## src/rtl/nonce_gen_pkg.sv

```systemverilog
// Shared definitions for the nonce search path (nonce_gen, concatenador, hash core).
package nonce_pkg;

  localparam int NONCE_W_DEF = 32;
  localparam int HASH_W_DEF  = 24;

  typedef enum logic [2:0] {
    ST_IDLE      = 3'd0,
    ST_ISSUE     = 3'd1,
    ST_WAIT      = 3'd2,
    ST_FOUND     = 3'd3,
    ST_EXHAUSTED = 3'd4,
    ST_ERROR     = 3'd5
  } state_t;

endpackage

```

## src/rtl/nonce_gen_wait_timer.sv

```systemverilog
// Bounded wait counter: cleared per trial, o_expire flags the last allowed wait cycle.
module wait_timer #(
  parameter int TIMEOUT = 16
) (
  input  logic clk,
  input  logic reset_L,
  input  logic i_clr,
  input  logic i_en,
  output logic o_expire
);

  localparam int CNT_W = (TIMEOUT > 1) ? $clog2(TIMEOUT) : 1;

  logic [CNT_W-1:0] r_cnt;

  // Expire on the TIMEOUT-th enabled cycle after a clear; the count saturates there.
  assign o_expire = (r_cnt == CNT_W'(TIMEOUT - 1));

  always_ff @(posedge clk) begin
    if (!reset_L) begin
      r_cnt <= '0;
    end else if (i_clr) begin
      r_cnt <= '0;
    end else if (i_en && !o_expire) begin
      r_cnt <= r_cnt + 1'b1;
    end
  end

endmodule

```

## src/rtl/nonce_gen.sv

```systemverilog
// Nonce search sequencer: issues trial nonces, waits for the hash core, and
// reports a hit, range exhaustion or a hash-core timeout.
module nonce_gen
  import nonce_pkg::*;
#(
  parameter int NONCE_W   = NONCE_W_DEF,
  parameter int HASH_W    = HASH_W_DEF,
  parameter int MAX_TRIES = 0,
  parameter int TIMEOUT   = 16
) (
  input  logic               clk,
  input  logic               reset_L,
  input  logic               start,
  input  logic               abort,
  input  logic [NONCE_W-1:0] nonce_base,
  input  logic [HASH_W-1:0]  target,
  input  logic               hash_valid,
  input  logic [HASH_W-1:0]  hash,
  output logic [NONCE_W-1:0] nonce,
  output logic               nonce_valid,
  output logic               busy,
  output logic               found,
  output logic               exhausted,
  output logic               timeout_err,
  output logic [NONCE_W-1:0] nonce_found,
  output logic [31:0]        attempts
);

  localparam logic [31:0] LP_MAX_TRIES = 32'(MAX_TRIES);

  state_t             r_state;
  logic [NONCE_W-1:0] r_nonce;
  logic [NONCE_W-1:0] r_nonce_found;
  logic [HASH_W-1:0]  r_target;
  logic [31:0]        r_attempts;
  logic               r_nonce_valid;
  logic               r_busy;
  logic               r_found;
  logic               r_exhausted;
  logic               r_timeout_err;

  logic               w_timer_clr;
  logic               w_timer_en;
  logic               w_expire;
  logic [31:0]        w_attempts_nxt;
  logic               w_hit;
  logic               w_range_end;

  assign w_timer_clr    = (r_state == ST_ISSUE);
  assign w_timer_en     = (r_state == ST_WAIT);
  assign w_attempts_nxt = r_attempts + 32'd1;
  assign w_hit          = (hash < r_target);
  // The search never wraps past all-ones; a nonzero MAX_TRIES can end it earlier.
  assign w_range_end    = (r_nonce == '1) ||
                          ((MAX_TRIES != 0) && (w_attempts_nxt == LP_MAX_TRIES));

  wait_timer #(
    .TIMEOUT (TIMEOUT)
  ) u_wait_timer (
    .clk      (clk),
    .reset_L  (reset_L),
    .i_clr    (w_timer_clr),
    .i_en     (w_timer_en),
    .o_expire (w_expire)
  );

  always_ff @(posedge clk) begin
    if (!reset_L) begin
      r_state       <= ST_IDLE;
      r_nonce       <= '0;
      r_nonce_found <= '0;
      r_target      <= '0;
      r_attempts    <= '0;
      r_nonce_valid <= 1'b0;
      r_busy        <= 1'b0;
      r_found       <= 1'b0;
      r_exhausted   <= 1'b0;
      r_timeout_err <= 1'b0;
    end else begin
      r_nonce_valid <= 1'b0;
      case (r_state)
        ST_ISSUE: begin
          if (abort) begin
            r_state <= ST_IDLE;
            r_busy  <= 1'b0;
          end else begin
            r_state <= ST_WAIT;
          end
        end
        // abort outranks a same-cycle hash result so no flag is raised.
        ST_WAIT: begin
          if (abort) begin
            r_state <= ST_IDLE;
            r_busy  <= 1'b0;
          end else if (hash_valid) begin
            r_attempts <= w_attempts_nxt;
            if (w_hit) begin
              r_nonce_found <= r_nonce;
              r_found       <= 1'b1;
              r_state       <= ST_FOUND;
              r_busy        <= 1'b0;
            end else if (w_range_end) begin
              r_exhausted <= 1'b1;
              r_state     <= ST_EXHAUSTED;
              r_busy      <= 1'b0;
            end else begin
              r_nonce       <= r_nonce + 1'b1;
              r_state       <= ST_ISSUE;
              r_nonce_valid <= 1'b1;
            end
          end else if (w_expire) begin
            r_timeout_err <= 1'b1;
            r_state       <= ST_ERROR;
            r_busy        <= 1'b0;
          end
        end
        default: begin
          if (start) begin
            r_nonce       <= nonce_base;
            r_target      <= target;
            r_attempts    <= '0;
            r_found       <= 1'b0;
            r_exhausted   <= 1'b0;
            r_timeout_err <= 1'b0;
            r_nonce_valid <= 1'b1;
            r_busy        <= 1'b1;
            r_state       <= ST_ISSUE;
          end
        end
      endcase
    end
  end

  assign nonce       = r_nonce;
  assign nonce_valid = r_nonce_valid;
  assign busy        = r_busy;
  assign found       = r_found;
  assign exhausted   = r_exhausted;
  assign timeout_err = r_timeout_err;
  assign nonce_found = r_nonce_found;
  assign attempts    = r_attempts;

endmodule

```

## config.mk

```make
export PLATFORM = ihp-sg13g2
export DESIGN_NAME = nonce_gen
export DESIGN_NICKNAME = d
export VERILOG_FILES = /design/src/rtl/nonce_gen_pkg.sv /design/src/rtl/nonce_gen_wait_timer.sv /design/src/rtl/nonce_gen.sv
export SDC_FILE = /design/constraint.sdc
export NUM_CORES = 1
export LEC_CHECK = 0
export BUFFER_PORTS_ARGS = -buffer_cell sg13g2_buf_2
export CAP_MARGIN = 20
export CORE_UTILIZATION = 60
export DETAILED_ROUTE_END_ITERATION = 12
export PLACE_DENSITY_LB_ADDON = 0.12
export SLEW_MARGIN = 20
export SYNTH_ARGS = -nofsm -noshare
export SYNTH_HDL_FRONTEND = slang
export SYNTH_HIERARCHICAL = 1
export SYNTH_SLANG_ARGS = --single-unit
```

## constraint.sdc

```tcl
create_clock -name clk -period 2.4 [get_ports clk]
set_input_delay 0.36 -clock clk [delete_from_list [all_inputs] [get_ports clk]]
set_output_delay 0.36 -clock clk [all_outputs]
set_load 0.01 [all_outputs]
```

=== Yosys cells after proc, flatten, opt, wreduce, memory -nomap -nowiden ===
Cells that the tools add are included.

* Bits in registers: 132
* Input port bits: 85

* Add/subtract/negate cells: 3
* Magnitude comparators: 1
* Equality and inequality tests: 15
* Multiplexer cells: 46
* Bitwise logic cells: 4
* Reductions and logical operators: 15

{| class="wikitable"
|+ Operator list
! kind !! count
|-
| two-way mux 32 bit || 8
|-
| one-hot mux 32 bit (2 select lines) || 2
|-
| adder 32 x 1 -> 32 bit (second input constant) || 2
|-
| == test 32 bit (second input constant) || 1
|-
| less-than comparator 24 bit || 1
|-
| two-way mux 1 bit || 23
|-
| two-way mux 3 bit || 6
|-
| != test 2 bit (second input constant) || 9
|-
| AND reduction 4 bit || 3
|-
| AND reduction 6 bit || 2
|-
| one-hot mux 1 bit (2 select lines) || 5
|-
| AND reduction 5 bit || 2
|-
| one-hot mux 3 bit (2 select lines) || 1
|-
| != test 5 bit (second input constant) || 1
|-
| adder 4 x 1 -> 4 bit (second input constant) || 1
|-
| == test 4 bit (second input constant) || 1
|-
| != test 4 bit (second input constant) || 1
|-
| inverter 1 bit || 4
|-
| AND reduction 2 bit || 2
|-
| OR reduction 2 bit || 2
|-
| == test 3 x 1 -> 1 bit (second input constant) || 1
|-
| == test 3 x 2 -> 1 bit (second input constant) || 1
|-
| nonzero test 3 bit || 1
|-
| two-way mux 2 bit || 1
|-
| other kinds (3) || 3
|}

=== Longest topological paths before layout ===
Gate-level depths: netlist (run 1).

* Word-level depth: 6
* Depth in mapped cells: 11
* Mapped depth without buffers: 8

=== Hierarchy ===
Netlist (run 1), hierarchy kept.

{| class="wikitable"
|+ Modules (own cells, without submodules)
! module !! times used !! cells each !! area each (um^2) !! seq. area each (um^2)
|-
| nonce_gen || 1 || 944 || 14518.5 || 6270.6
|-
| wait_timer || 1 || 22 || 348.4 || 196.0
|}

=== Least setup slack after synthesis (run 1) ===
No wires, ideal clock.

* Path type: input to register
* Start point: input port hash[19]
* End point: register r_nonce_found[7], in the netlist nonce_found[7]
* Data arrival time: 1489 ps
* Required time: 2278 ps
* Setup slack: 789 ps
* Stages on the path: 10
* Buffers on the path: 3
* Cells stage by stage: xor2_1 nor4_1 nand4_1 nor4_1 a221oi_1 buf_4 nand3_1 buf_4 buf_8 mux2_1

* Cells in the longest elaborated chain, start to end: 2

{| class="wikitable"
|+ RTL lines
! element !! RTL line !! text
|-
| start, declared || nonce_gen.sv:18 || <nowiki>input logic [HASH_W-1:0] hash,</nowiki>
|-
| less-than comparator 24 bit || nonce_gen.sv:52 || <nowiki>assign w_hit = (hash < r_target);</nowiki>
|-
| AND reduction 4 bit (no line) || n/a ||
|-
| end signal, assigned || nonce_gen.sv:98 || <nowiki>r_nonce_found <= r_nonce;</nowiki>
|-
| end, declared || nonce_gen.sv:33 || <nowiki>logic [NONCE_W-1:0] r_nonce_found;</nowiki>
|}

No other way between the ends.
A chain may end at the register's enable or synchronous reset.

=== Worst setup path after layout (run 1) ===
* Start point: register r_target[19]
* End point: register r_nonce[17], in the netlist nonce[17]

* Cells in the longest elaborated chain, start to end: 3

{| class="wikitable"
|+ RTL lines
! element !! RTL line !! text
|-
| start, declared || nonce_gen.sv:34 || <nowiki>logic [HASH_W-1:0] r_target;</nowiki>
|-
| start signal, assigned || nonce_gen.sv:120 || <nowiki>r_target <= target;</nowiki>
|-
| less-than comparator 24 bit || nonce_gen.sv:52 ||
|-
| != test 2 bit (no line) || n/a ||
|-
| AND reduction 6 bit (no line) || n/a ||
|-
| end signal, assigned || nonce_gen.sv:107 || <nowiki>r_nonce <= r_nonce + 1'b1;</nowiki>
|-
| end signal, assigned || nonce_gen.sv:119 || <nowiki>r_nonce <= nonce_base;</nowiki>
|-
| end, declared || nonce_gen.sv:32 || <nowiki>logic [NONCE_W-1:0] r_nonce;</nowiki>
|}

No other way between the ends.

==> summary.md, run 1 <==
| Metric | Value |
|---|---|
| Total CTS buffers | `49` |
| Initial antenna violation count | `0` |
| Gr usage total | `12.3%` |
| Simple-gate portion of the synthesized area | `25.1%` |
| I/O Pins | `186` |
| Total gr overflow | `0` |
| Layout Skew | `6.63 ps` |
| Sink of the worst hold path | `r_target[6]$_SDFFE_PN0P_` |
| Routed Antenna Nets | `0` |
| CTS root buf | `buf_8` |
| Worst-Skew Late Latency | `360 ps` |
| Total wire length | `33800 um` |
| Die X | `192 um` |
| Post-DP HPWL | `25700 um` |
| Number of remaining DRC errors | `0` |
| WL Metal3 | `14800 um` |
| Cell count of the worst reg-to-reg path | `11` |
| Num Clock Sinks | `132` |
| Htree depth | `5` |
| #FFs+latches synth | `132` |
| RSZ-0062 raised after global routing | `no` |
| Reg-to-reg slack, setup | `300 ps` |
| WL Metal2 | `17300 um` |
| Largest net degree at the start of global routing | `17` |
| Mux cell area share after synthesis | `4.15%` |
| Top layer in use | `Metal5` |
| Postcts setup bufs | `0` |
| Total design power | `7960 uW` |
| Endpoints failing hold | `0` |
| Port Buf Inserts | `185` |
| Reg2reg start | `r_target[19]$_SDFFE_PN0P_` |
| Fin crit period | `2100 ps` |
| Setup crit end kind | `flip-flop` |
| Prevailing post-synth register cell | `dfrbpq_1` |
| Synth cell count leaders | `132 x dfrbpq_1, 101 x nand2_1, 86 x and2_1` |
| Outcome | `complete, but fails checks` |
| Cell accounting for the most synthesized area | `dfrbpq_1` |
| Hold buffer count at cts | `0` |
| Final #Nets | `1436` |
| Xor/xnor share of the synthesized area | `4.20%` |
| Register area share after synthesis | `43.5%` |
| Tcrit/Tclk final | `87.3%` |
| Worst hold slack | `169 ps` |
| Violated checks | `max-fanout violations` |
| Slew headroom | `85.7%` |
| Drt wl/cell | `25.0 um` |
| Top-area cell type share of the netlist area | `43.5%` |
| Area Overhead vs Synth | `27.3%` |
| Placed cells | `1300` |
| RD Place Congestion | `0.537` |
| Max Root-Sink Buffers | `3` |
| Final slew viol count | `0` |
| Max-fanout violation count | `1` |
| Critical Setup Path Class | `flip-flop to flip-flop` |
| Count of final setup violators | `0` |
| Cts repair resizes | `0` |
| Metal4 WL post-DR | `1670 um` |
| Worst path arrival time | `2340 ps` |
| Vias in the first global route | `8139` |
| Initial DRT Pass Iterations | `4` |
| Reg clk slew, reported paths | `20 ps` |
| First-pass GRT wire length | `53300 um` |
| Worst endpoint required time | `2640 ps` |
| Mean Syn Cell Area | `15.4 sq um` |
| Layout cell share with drive strength beyond 1 | `18.2%` |
| Full die area | `37000 sq um` |
| Synthesized area | `14900 sq um` |
| Non-Filler Instances | `1353` |
| Area of the core | `24300 sq um` |
| # Taps | `0` |
| Reg2reg end | `nonce[17]$_SDFFE_PN0P_` |
| Vias | `8009` |
| Combinational family with the most area after synthesis | `simple AND/OR/NAND/NOR gates` |
| Synth Instances | `966` |
| Hold Path Origin | `target[6]` |
| Pleak | `0.457 uW` |
| Top cells by area, synth | `dfrbpq_1 43%, a21o_1 5.5%, and2_1 5.2%, nand2_1 4.9%, mux2_1 4.1%` |
| Most frequent cell after synthesis | `dfrbpq_1` |
| DRT iter0 DRCs | `623` |
| # rows | `41` |
| Pwr Density | `420 nW/um^2` |
| Max_cap viols | `0` |
| Chip Height | `192 um` |
| Max FO, Critical Path | `8` |
| Starting Density | `61.1%` |
| CTS tree | `done` |
| Fmax | `477 MHz` |
| Ys Warns | `4` |
| Synth cell types | `34` |
| Hold WC Path Type | `input port to flip-flop` |
| Worst VDD drop | `11400 uV` |
| Vias per cell | `5.92` |
| Hold Path Depth | `3` |
| Kind of start point of the critical path | `flip-flop` |
| Worst-margin pin slew | `360 ps` |
| Compound-Gate Fraction of Synth Area | `16.1%` |
| Final setup TNS | `0 ps` |
| Antenna cells | `0` |
-- cell families (layout without fill, tap and decap cells) --
logic type / Yosys count / count (layout)
AND/OR/NAND/NOR: 422 / 422
AO/OA/AOI/OAI: 215 / 215
flip-flops: 132 / 132
buffers and inverters: 118 / 375
XOR/XNOR: 43 / 43
multiplexers: 34 / 34
other: 2 / 132
-- layer usage --
metal / track usage, % / vias to the layer above
Metal1: - / 4082
Metal2: 30.9 / 3642
Metal3: 18.9 / 279
Metal4: 0.603 / 6
Metal5: 0 / -
-- stage by stage --
stage               setup slack [ps]  util, %  instance area (sq um)
floorplan                        789        -                  15800
global placement                 240     71.5                  17400
detailed placement               130     71.5                  17400
CTS                              304     77.8                  18900
global route                     119     77.8                  18900
finish                           304     77.8                  18900
-- sequential cells by signal, indices dropped and copies added, names as in the netlist --
register	count
nonce	32
busy	1
nonce_valid	1
exhausted	1
r_state	3
timeout_err	1
u_wait_timer/r_cnt	4
found	1
attempts	32
r_target	24
nonce_found	32
-- worst max path at each step --
stage                                    from                           to  depth (start not counted)
floorplan                            hash[19]  nonce_found[7]$_SDFFE_PN0P_                         10
global placement                     hash[19]       nonce[16]$_SDFFE_PN0P_                         12
detailed placement                   hash[19]       nonce[17]$_SDFFE_PN0P_                         12
CTS                 r_target[19]$_SDFFE_PN0P_       nonce[17]$_SDFFE_PN0P_                         11
global route        r_target[21]$_SDFFE_PN0P_       nonce[17]$_SDFFE_PN0P_                         11
finish              r_target[19]$_SDFFE_PN0P_       nonce[17]$_SDFFE_PN0P_                         11
-- critical path, stage by stage (launching register included) --
cell,delay [ps]
dfrbpq_1,200
xor2_1,110
nor4_1,180
nand4_1,230
nor4_1,170
a221oi_1,220
buf_1,170
buf_1,160
buf_4,120
buf_1,140
a221oi_1,160
a21o_1,110
-- final cells by class --
| class | count | area, sq um |
|---|---|---|
| clock buffer | 49 | 1500 |
| multi-input combinational | 714 | 7360 |
| inverter | 39 | 212 |
| tie | 132 | 958 |
| sequential | 132 | 6470 |
| timing repair buffer | 283 | 2400 |
| fill | 1081 | 5400 |
| clock inverter | 4 | 21.8 |
-- power breakdown --
group          switching, uW  internal (uW)
combinational            955            646
clock                    820           1980
sequential               207           3350
-- placed cells by master, fill, tap and decap left out, types with 30 or more instances in the layout --
cell        n
a21o_1     64
a21oi_1    45
a221oi_1   35
and2_1     86
buf_1      93
buf_2     189
buf_8      33
dfrbpq_1  132
inv_1      43
mux2_1     34
nand2_1   101
nand2b_1   30
nor2_1     75
o21ai_1    61
tiehi     132
Note: power is estimated with default switching activity, not from simulation.
==> run 2: changes to the inputs <==
--- a/config.mk
+++ b/config.mk
@@ -7,7 +7,8 @@
 export LEC_CHECK = 0
 export BUFFER_PORTS_ARGS = -buffer_cell sg13g2_buf_2
 export CAP_MARGIN = 20
-export CORE_UTILIZATION = 60
+export CORE_UTILIZATION = 45
+export CTS_BUF_LIST = sg13g2_buf_4
 export DETAILED_ROUTE_END_ITERATION = 12
 export PLACE_DENSITY_LB_ADDON = 0.12
 export SLEW_MARGIN = 20
==> run 2 against run 1 <==
  * The run still ends with max-fanout violations unresolved
  * First-iteration DRC count is 31% lower
  * Via count shrank 4.4%
  * Wire length rose by 2.0%
  * Non-clock buffer count shrank 1
  * Critical endpoint is now nonce[3]$_SDFFE_PN0P_
  * Die area increased by 27%
  * Maximum frequency up 6.9%
  * Critical path type unchanged
  * Design area fell by 4.2%
==> summary.md, run 2 (synthesis gave the netlist of run 1 again) <==
| Metric | Value |
|---|---|
| Layout cell share with drive strength beyond 1 | `18.3%` |
| Reg-to-reg slack, setup | `440 ps` |
| Max FO, Critical Path | `8` |
| Reg2reg end | `nonce[3]$_SDFFE_PN0P_` |
| Pleak | `0.938 uW` |
| Cts repair resizes | `0` |
| CTS tree | `done` |
| Num Clock Sinks | `132` |
| Initial DRT Pass Iterations | `5` |
| Metal2 Use GR | `22.6%` |
| Total CTS buffers | `49` |
| Count of final setup violators | `0` |
| Die X | `217 um` |
| Full die area | `47000 sq um` |
| CP Buf/Inv Count | `1` |
| Worst path arrival time | `2230 ps` |
| Postcts setup bufs | `0` |
| Vias | `7654` |
| Critical Path Max Stage Delay | `370 ps` |
| Total wire length | `34500 um` |
| Antenna cells | `0` |
| Worst-Skew Late Latency | `390 ps` |
| # Taps | `0` |
| Outcome | `complete, but fails checks` |
| Worst-path cell chain | `nand4_1 -> nor4_2 -> and4_1 -> o21ai_1 -> buf_1 -> o21ai_1 -> a21o_1 -> a21o_1` |
| RSZ-0062 raised after global routing | `no` |
| Starting Density | `46.1%` |
| Reg2reg start | `nonce[13]$_SDFFE_PN0P_` |
| Kind of start point of the critical path | `flip-flop` |
| Placed cells | `1299` |
| Gr usage total | `9.63%` |
| Worst VDD drop | `7360 uV` |
| Layout Skew | `11.8 ps` |
| Initial antenna violation count | `0` |
| Hold WC Path Type | `input port to flip-flop` |
| Final setup TNS | `0 ps` |
| Worst endpoint required time | `2670 ps` |
| Drt wl/cell | `25.5 um` |
| Area of the core | `32200 sq um` |
| Htree depth | `5` |
| Fin crit period | `1960 ps` |
| Total gr overflow | `0` |
| Gr busiest metal | `Metal2` |
| Flip-flop and latch area | `6470 sq um` |
| Vias in the first global route | `8074` |
| Number of remaining DRC errors | `0` |
| Final slew viol count | `0` |
| Worst-margin pin slew | `494 ps` |
| Port Buf Inserts | `185` |
| Critical Setup Path Class | `flip-flop to flip-flop` |
| Post-DP HPWL | `27300 um` |
| Endpoints failing hold | `0` |
| Hold Path Origin | `target[8]` |
| Sink of the worst hold path | `r_target[8]$_SDFFE_PN0P_` |
| Tcrit/Tclk final | `81.7%` |
| CP max stage cell | `nor4_2` |
| Violated checks | `max-fanout violations` |
| Filler Cells Inserted | `1927` |
| First-pass GRT wire length | `53300 um` |
| Pwr Density | `359 nW/um^2` |
| DRT iter0 DRCs | `430` |
| Reg clk slew, reported paths | `40 ps` |
| Metal3 Use GR | `16.5%` |
| Vias per cell | `5.66` |
| Metal4 Use GR | `0%` |
| Chip Height | `217 um` |
| Hold Path Depth | `3` |
| Largest net degree at the start of global routing | `17` |
| Final #Nets | `1435` |
| I/O Pins | `186` |
| Max_cap viols | `0` |
| Max-fanout violation count | `1` |
| Area Overhead vs Synth | `21.9%` |
| Max Root-Sink Buffers | `3` |
| # rows | `47` |
| Area occupied by multi-input gates | `7360 sq um` |
| Cell count of the worst reg-to-reg path | `8` |
| Delay-heaviest family, CP | `simple AND/OR/NAND/NOR gates` |
| RD Place Congestion | `0.551` |
| Commonest non-fill, non-tap cell in the layout | `buf_2` |
| Routed Antenna Nets | `0` |
| CTS root buf | `buf_4` |
| Fmax | `510 MHz` |
| Most frequent cells in the layout | `191 x buf_2, 132 x dfrbpq_1, 132 x tiehi` |
| Slew headroom | `80.3%` |
| Hold buffer count at cts | `0` |
| Non-Filler Instances | `1352` |
| Setup crit end kind | `flip-flop` |
run 2: changes by cell type in the layout (fill, tap and decap cells not counted), sizes merged:
cell,previous run,this run
buf,332,331
run 2: worst max-delay path by stage:
| stage | start | to | slack [ps] | cells after the start |
|---|---|---|---|---|
| 3_5_place_dp | hash[19] | nonce[27]$_SDFFE_PN0P_ | 190 | 11 |
| 5_1_grt | r_target[19]$_SDFFE_PN0P_ | nonce[27]$_SDFFE_PN0P_ | 240 | 10 |
| 3_3_place_gp | hash[19] | nonce[24]$_SDFFE_PN0P_ | 280 | 11 |
| 2_1_floorplan | hash[19] | nonce_found[7]$_SDFFE_PN0P_ | 790 | 10 |
| 6_report | nonce[13]$_SDFFE_PN0P_ | nonce[3]$_SDFFE_PN0P_ | 440 | 8 |
| 4_1_cts | r_target[19]$_SDFFE_PN0P_ | nonce[27]$_SDFFE_PN0P_ | 410 | 10 |
run 2: worst min-delay path, cell delays in order:
cell and delay, ps:
buf_2 60, nand2_1 30, a21oi_1 50
run 2: routing by layer:
| layer | wire length [um] | share of wire (%) |
|---|---|---|
| Metal2 | 17400 | 50 |
| Metal5 | 43 | 0.12 |
| Metal3 | 16400 | 47 |
| Metal4 | 654 | 1.9 |
run 2: stage by stage:
stage	utilization, %	total power (uW)	setup WS (ps)	instance area, sq um	hold WS [ps]
floorplan	-	4640	789	15800	273
global placement	54.0	5160	276	17400	285
detailed placement	54.0	5180	192	17400	292
CTS	56.2	6530	411	18100	115
global route	56.2	6850	239	18100	95.1
finish	56.2	6500	440	18100	143
run 2: area by class of cell:
type / count / area share, %
clock buffer: 49 / 3.92
clock inverter: 4 / 0.120
inverter: 39 / 1.17
multi-input combinational: 714 / 40.6
sequential: 132 / 35.7
tie: 132 / 5.29
timing repair buffer: 282 / 13.2
run 2: report_power, final:
part / switching [uW] / internal [uW] / total, uW
clock network: 602 / 749 / 1350
registers: 207 / 3340 / 3550
logic: 963 / 639 / 1600
total: 1770 / 4730 / 6500
==> run 3: changes to the inputs <==
==> constraint.sdc (replaced) <==
create_clock -name clk -period 1.85 [get_ports clk]
set_input_delay 0.2775 -clock clk [delete_from_list [all_inputs] [get_ports clk]]
set_output_delay 0.2775 -clock clk [all_outputs]
set_load 0.01 [all_outputs]
==> run 3 against run 2 <==
  * The run still ends with max-fanout violations unresolved
  * Global-route usage fell by 0.061 points
  * Power rose by 31%
  * Design area rose by 1.9%
  * Setup slack got worse by 390 ps
==> summary.md, run 3 (synthesis gave the netlist of run 1 again) <==
| Metric | Value |
|---|---|
| Outcome | `complete, but fails checks` |
| Violated checks | `max-fanout violations` |
| Worst-path cell chain | `nand4_1 -> nor4_2 -> buf_2 -> and3_2 -> nand2_2 -> nand2_2 -> buf_8 -> buf_2 -> a221oi_1 -> a21o_1` |
| Kind of start point of the critical path | `flip-flop` |
| Switching Fraction | `27.1%` |
| Slew headroom | `85.4%` |
| Post-DP HPWL | `27500 um` |
| Final slew viol count | `0` |
| Starting Density | `46.1%` |
| Number of remaining DRC errors | `0` |
| Initial DRT Pass Iterations | `5` |
| Delay-heaviest family, CP | `simple AND/OR/NAND/NOR gates` |
| Worst path arrival time | `2070 ps` |
| Final Cell Area | `18500 sq um` |
| Max_cap viols | `0` |
| Reg clk slew, reported paths | `40 ps` |
| Worst VDD drop | `8380 uV` |
| Most frequent cells in the layout | `206 x buf_2, 132 x dfrbpq_1, 132 x tiehi` |
| Worst endpoint required time | `2120 ps` |
| Fin crit period | `1800 ps` |
| Antenna cells | `0` |
| Reg2reg start | `nonce[15]$_SDFFE_PN0P_` |
| Drt wl/cell | `25.0 um` |
| Pleak | `0.926 uW` |
| Final setup TNS | `0 ps` |
| Clock power share | `20.4%` |
| Net switching power figure | `2310 uW` |
| Gr usage total | `9.57%` |
| Comb pwr share | `25.8%` |
| Total gr overflow | `0` |
| Area of the core | `32200 sq um` |
| Hold WC Path Type | `input port to flip-flop` |
| Full die area | `47000 sq um` |
| Placed cell area | `17700 sq um` |
| RD Place Congestion | `0.549` |
| Layout Skew | `14.2 ps` |
| Max-fanout violation count | `1` |
| Die X | `217 um` |
| CTS tree | `done` |
| # Taps | `0` |
| Worst setup startpoint | `nonce[15]$_SDFFE_PN0P_` |
| Worst-Skew Late Latency | `390 ps` |
| CP max stage cell | `dfrbpq_1` |
| Vias | `7775` |
| DRT iter0 DRCs | `346` |
| Routed Antenna Nets | `0` |
| # rows | `47` |
| CP Buf/Inv Count | `3` |
| Flop pwr share | `53.9%` |
| Port Buf Inserts | `185` |
| Htree depth | `5` |
| Commonest non-fill, non-tap cell in the layout | `buf_2` |
| I/O Pins | `186` |
| Initial antenna violation count | `0` |
| Vias in the first global route | `8023` |
| Max FO, Critical Path | `8` |
| Pwr Density | `462 nW/um^2` |
| Total CTS buffers | `49` |
| Endpoints failing hold | `0` |
| Internal power | `6230 uW` |
| Largest net degree at the start of global routing | `17` |
| CTS root buf | `buf_4` |
| Placed cells | `1322` |
| Area Overhead vs Synth | `24.2%` |
| First-pass GRT wire length | `52600 um` |
| Max Root-Sink Buffers | `3` |
| Critical Path Max Stage Delay | `250 ps` |
| Layout cell share with drive strength beyond 1 | `19.6%` |
| Non-Filler Instances | `1380` |
| Fmax | `556 MHz` |
| Setup crit end kind | `flip-flop` |
| Filler Cells Inserted | `1889` |
| Hold Path Origin | `target[16]` |
| Critical Setup Path Class | `flip-flop to flip-flop` |
| Vias per cell | `5.63` |
| Final #Nets | `1463` |
| Worst-margin pin slew | `367 ps` |
| Num Clock Sinks | `132` |
| Chip Height | `217 um` |
| Count of final setup violators | `0` |
| Tcrit/Tclk final | `97.3%` |
| Worst hold slack | `59.0 ps` |
| Total wire length | `34500 um` |
[run 3: final timing paths]
| kind | end | slack (ps) | cells after the start |
|---|---|---|---|
| worst min-delay path | r_target[16]$_SDFFE_PN0P_ | 60 | 3 |
| worst max register to register | nonce[16]$_SDFFE_PN0P_ | 50 | 10 |
| worst max-delay path | nonce[16]$_SDFFE_PN0P_ | 50 | 10 |
| worst min register to register | u_wait_timer/r_cnt[1]$_SDFFE_PP0P_ | 300 | 2 |
[run 3: cell type report]
type                       instances  area (sq um)  area share, %
multi-input combinational        714          7370           39.9
sequential                       132          6470           35.0
timing repair buffer             310          2730           14.8
tie                              132           958           5.19
clock buffer                      49           711           3.85
inverter                          39           212           1.15
clock inverter                     4          21.8          0.118
[run 3: through the flow]
stage,total power (uW),util [%],setup slack [ps]
global route,8990,57.3,-46.1
finish,8540,57.3,50.4
global placement,6790,54.8,5.53
floorplan,6020,-,321
detailed placement,6810,54.8,-70.9
CTS,8560,57.1,18.6
[run 3: power groups by stage]
stage                     Clock (uW)  Sequential [uW]  Combinational [uW]
after detailed placement           0             4640                2160
after global routing            1920             4640                2440
final                           1740             4600                2200
after global placement             0             4640                2140
after CTS                       1780             4600                2180
after floorplan                    0             4580                1440
[run 3: worst min-delay path, stage by stage]
cell	delay [ps]
buf_2	60
nand2_1	30
a21oi_1	50
[run 3: layer usage]
metal,up-vias,track usage (%),share of wire (%),routed length [um]
Metal2,3485,22.0,49,17000
Metal3,154,16.4,48,16400
Metal5,-,0,0,0
Metal4,0,0.465,3.2,1100
Metal1,4136,-,-,-
[run 3: what timing repair did]
item | CTS | global route
setup buffers | 0 | 5
gates resized for setup | 0 | 3
endpoints found under the setup margin | 0 | 63
hold buffers | 0 | 0
hold endpoints to repair | 0 | 0
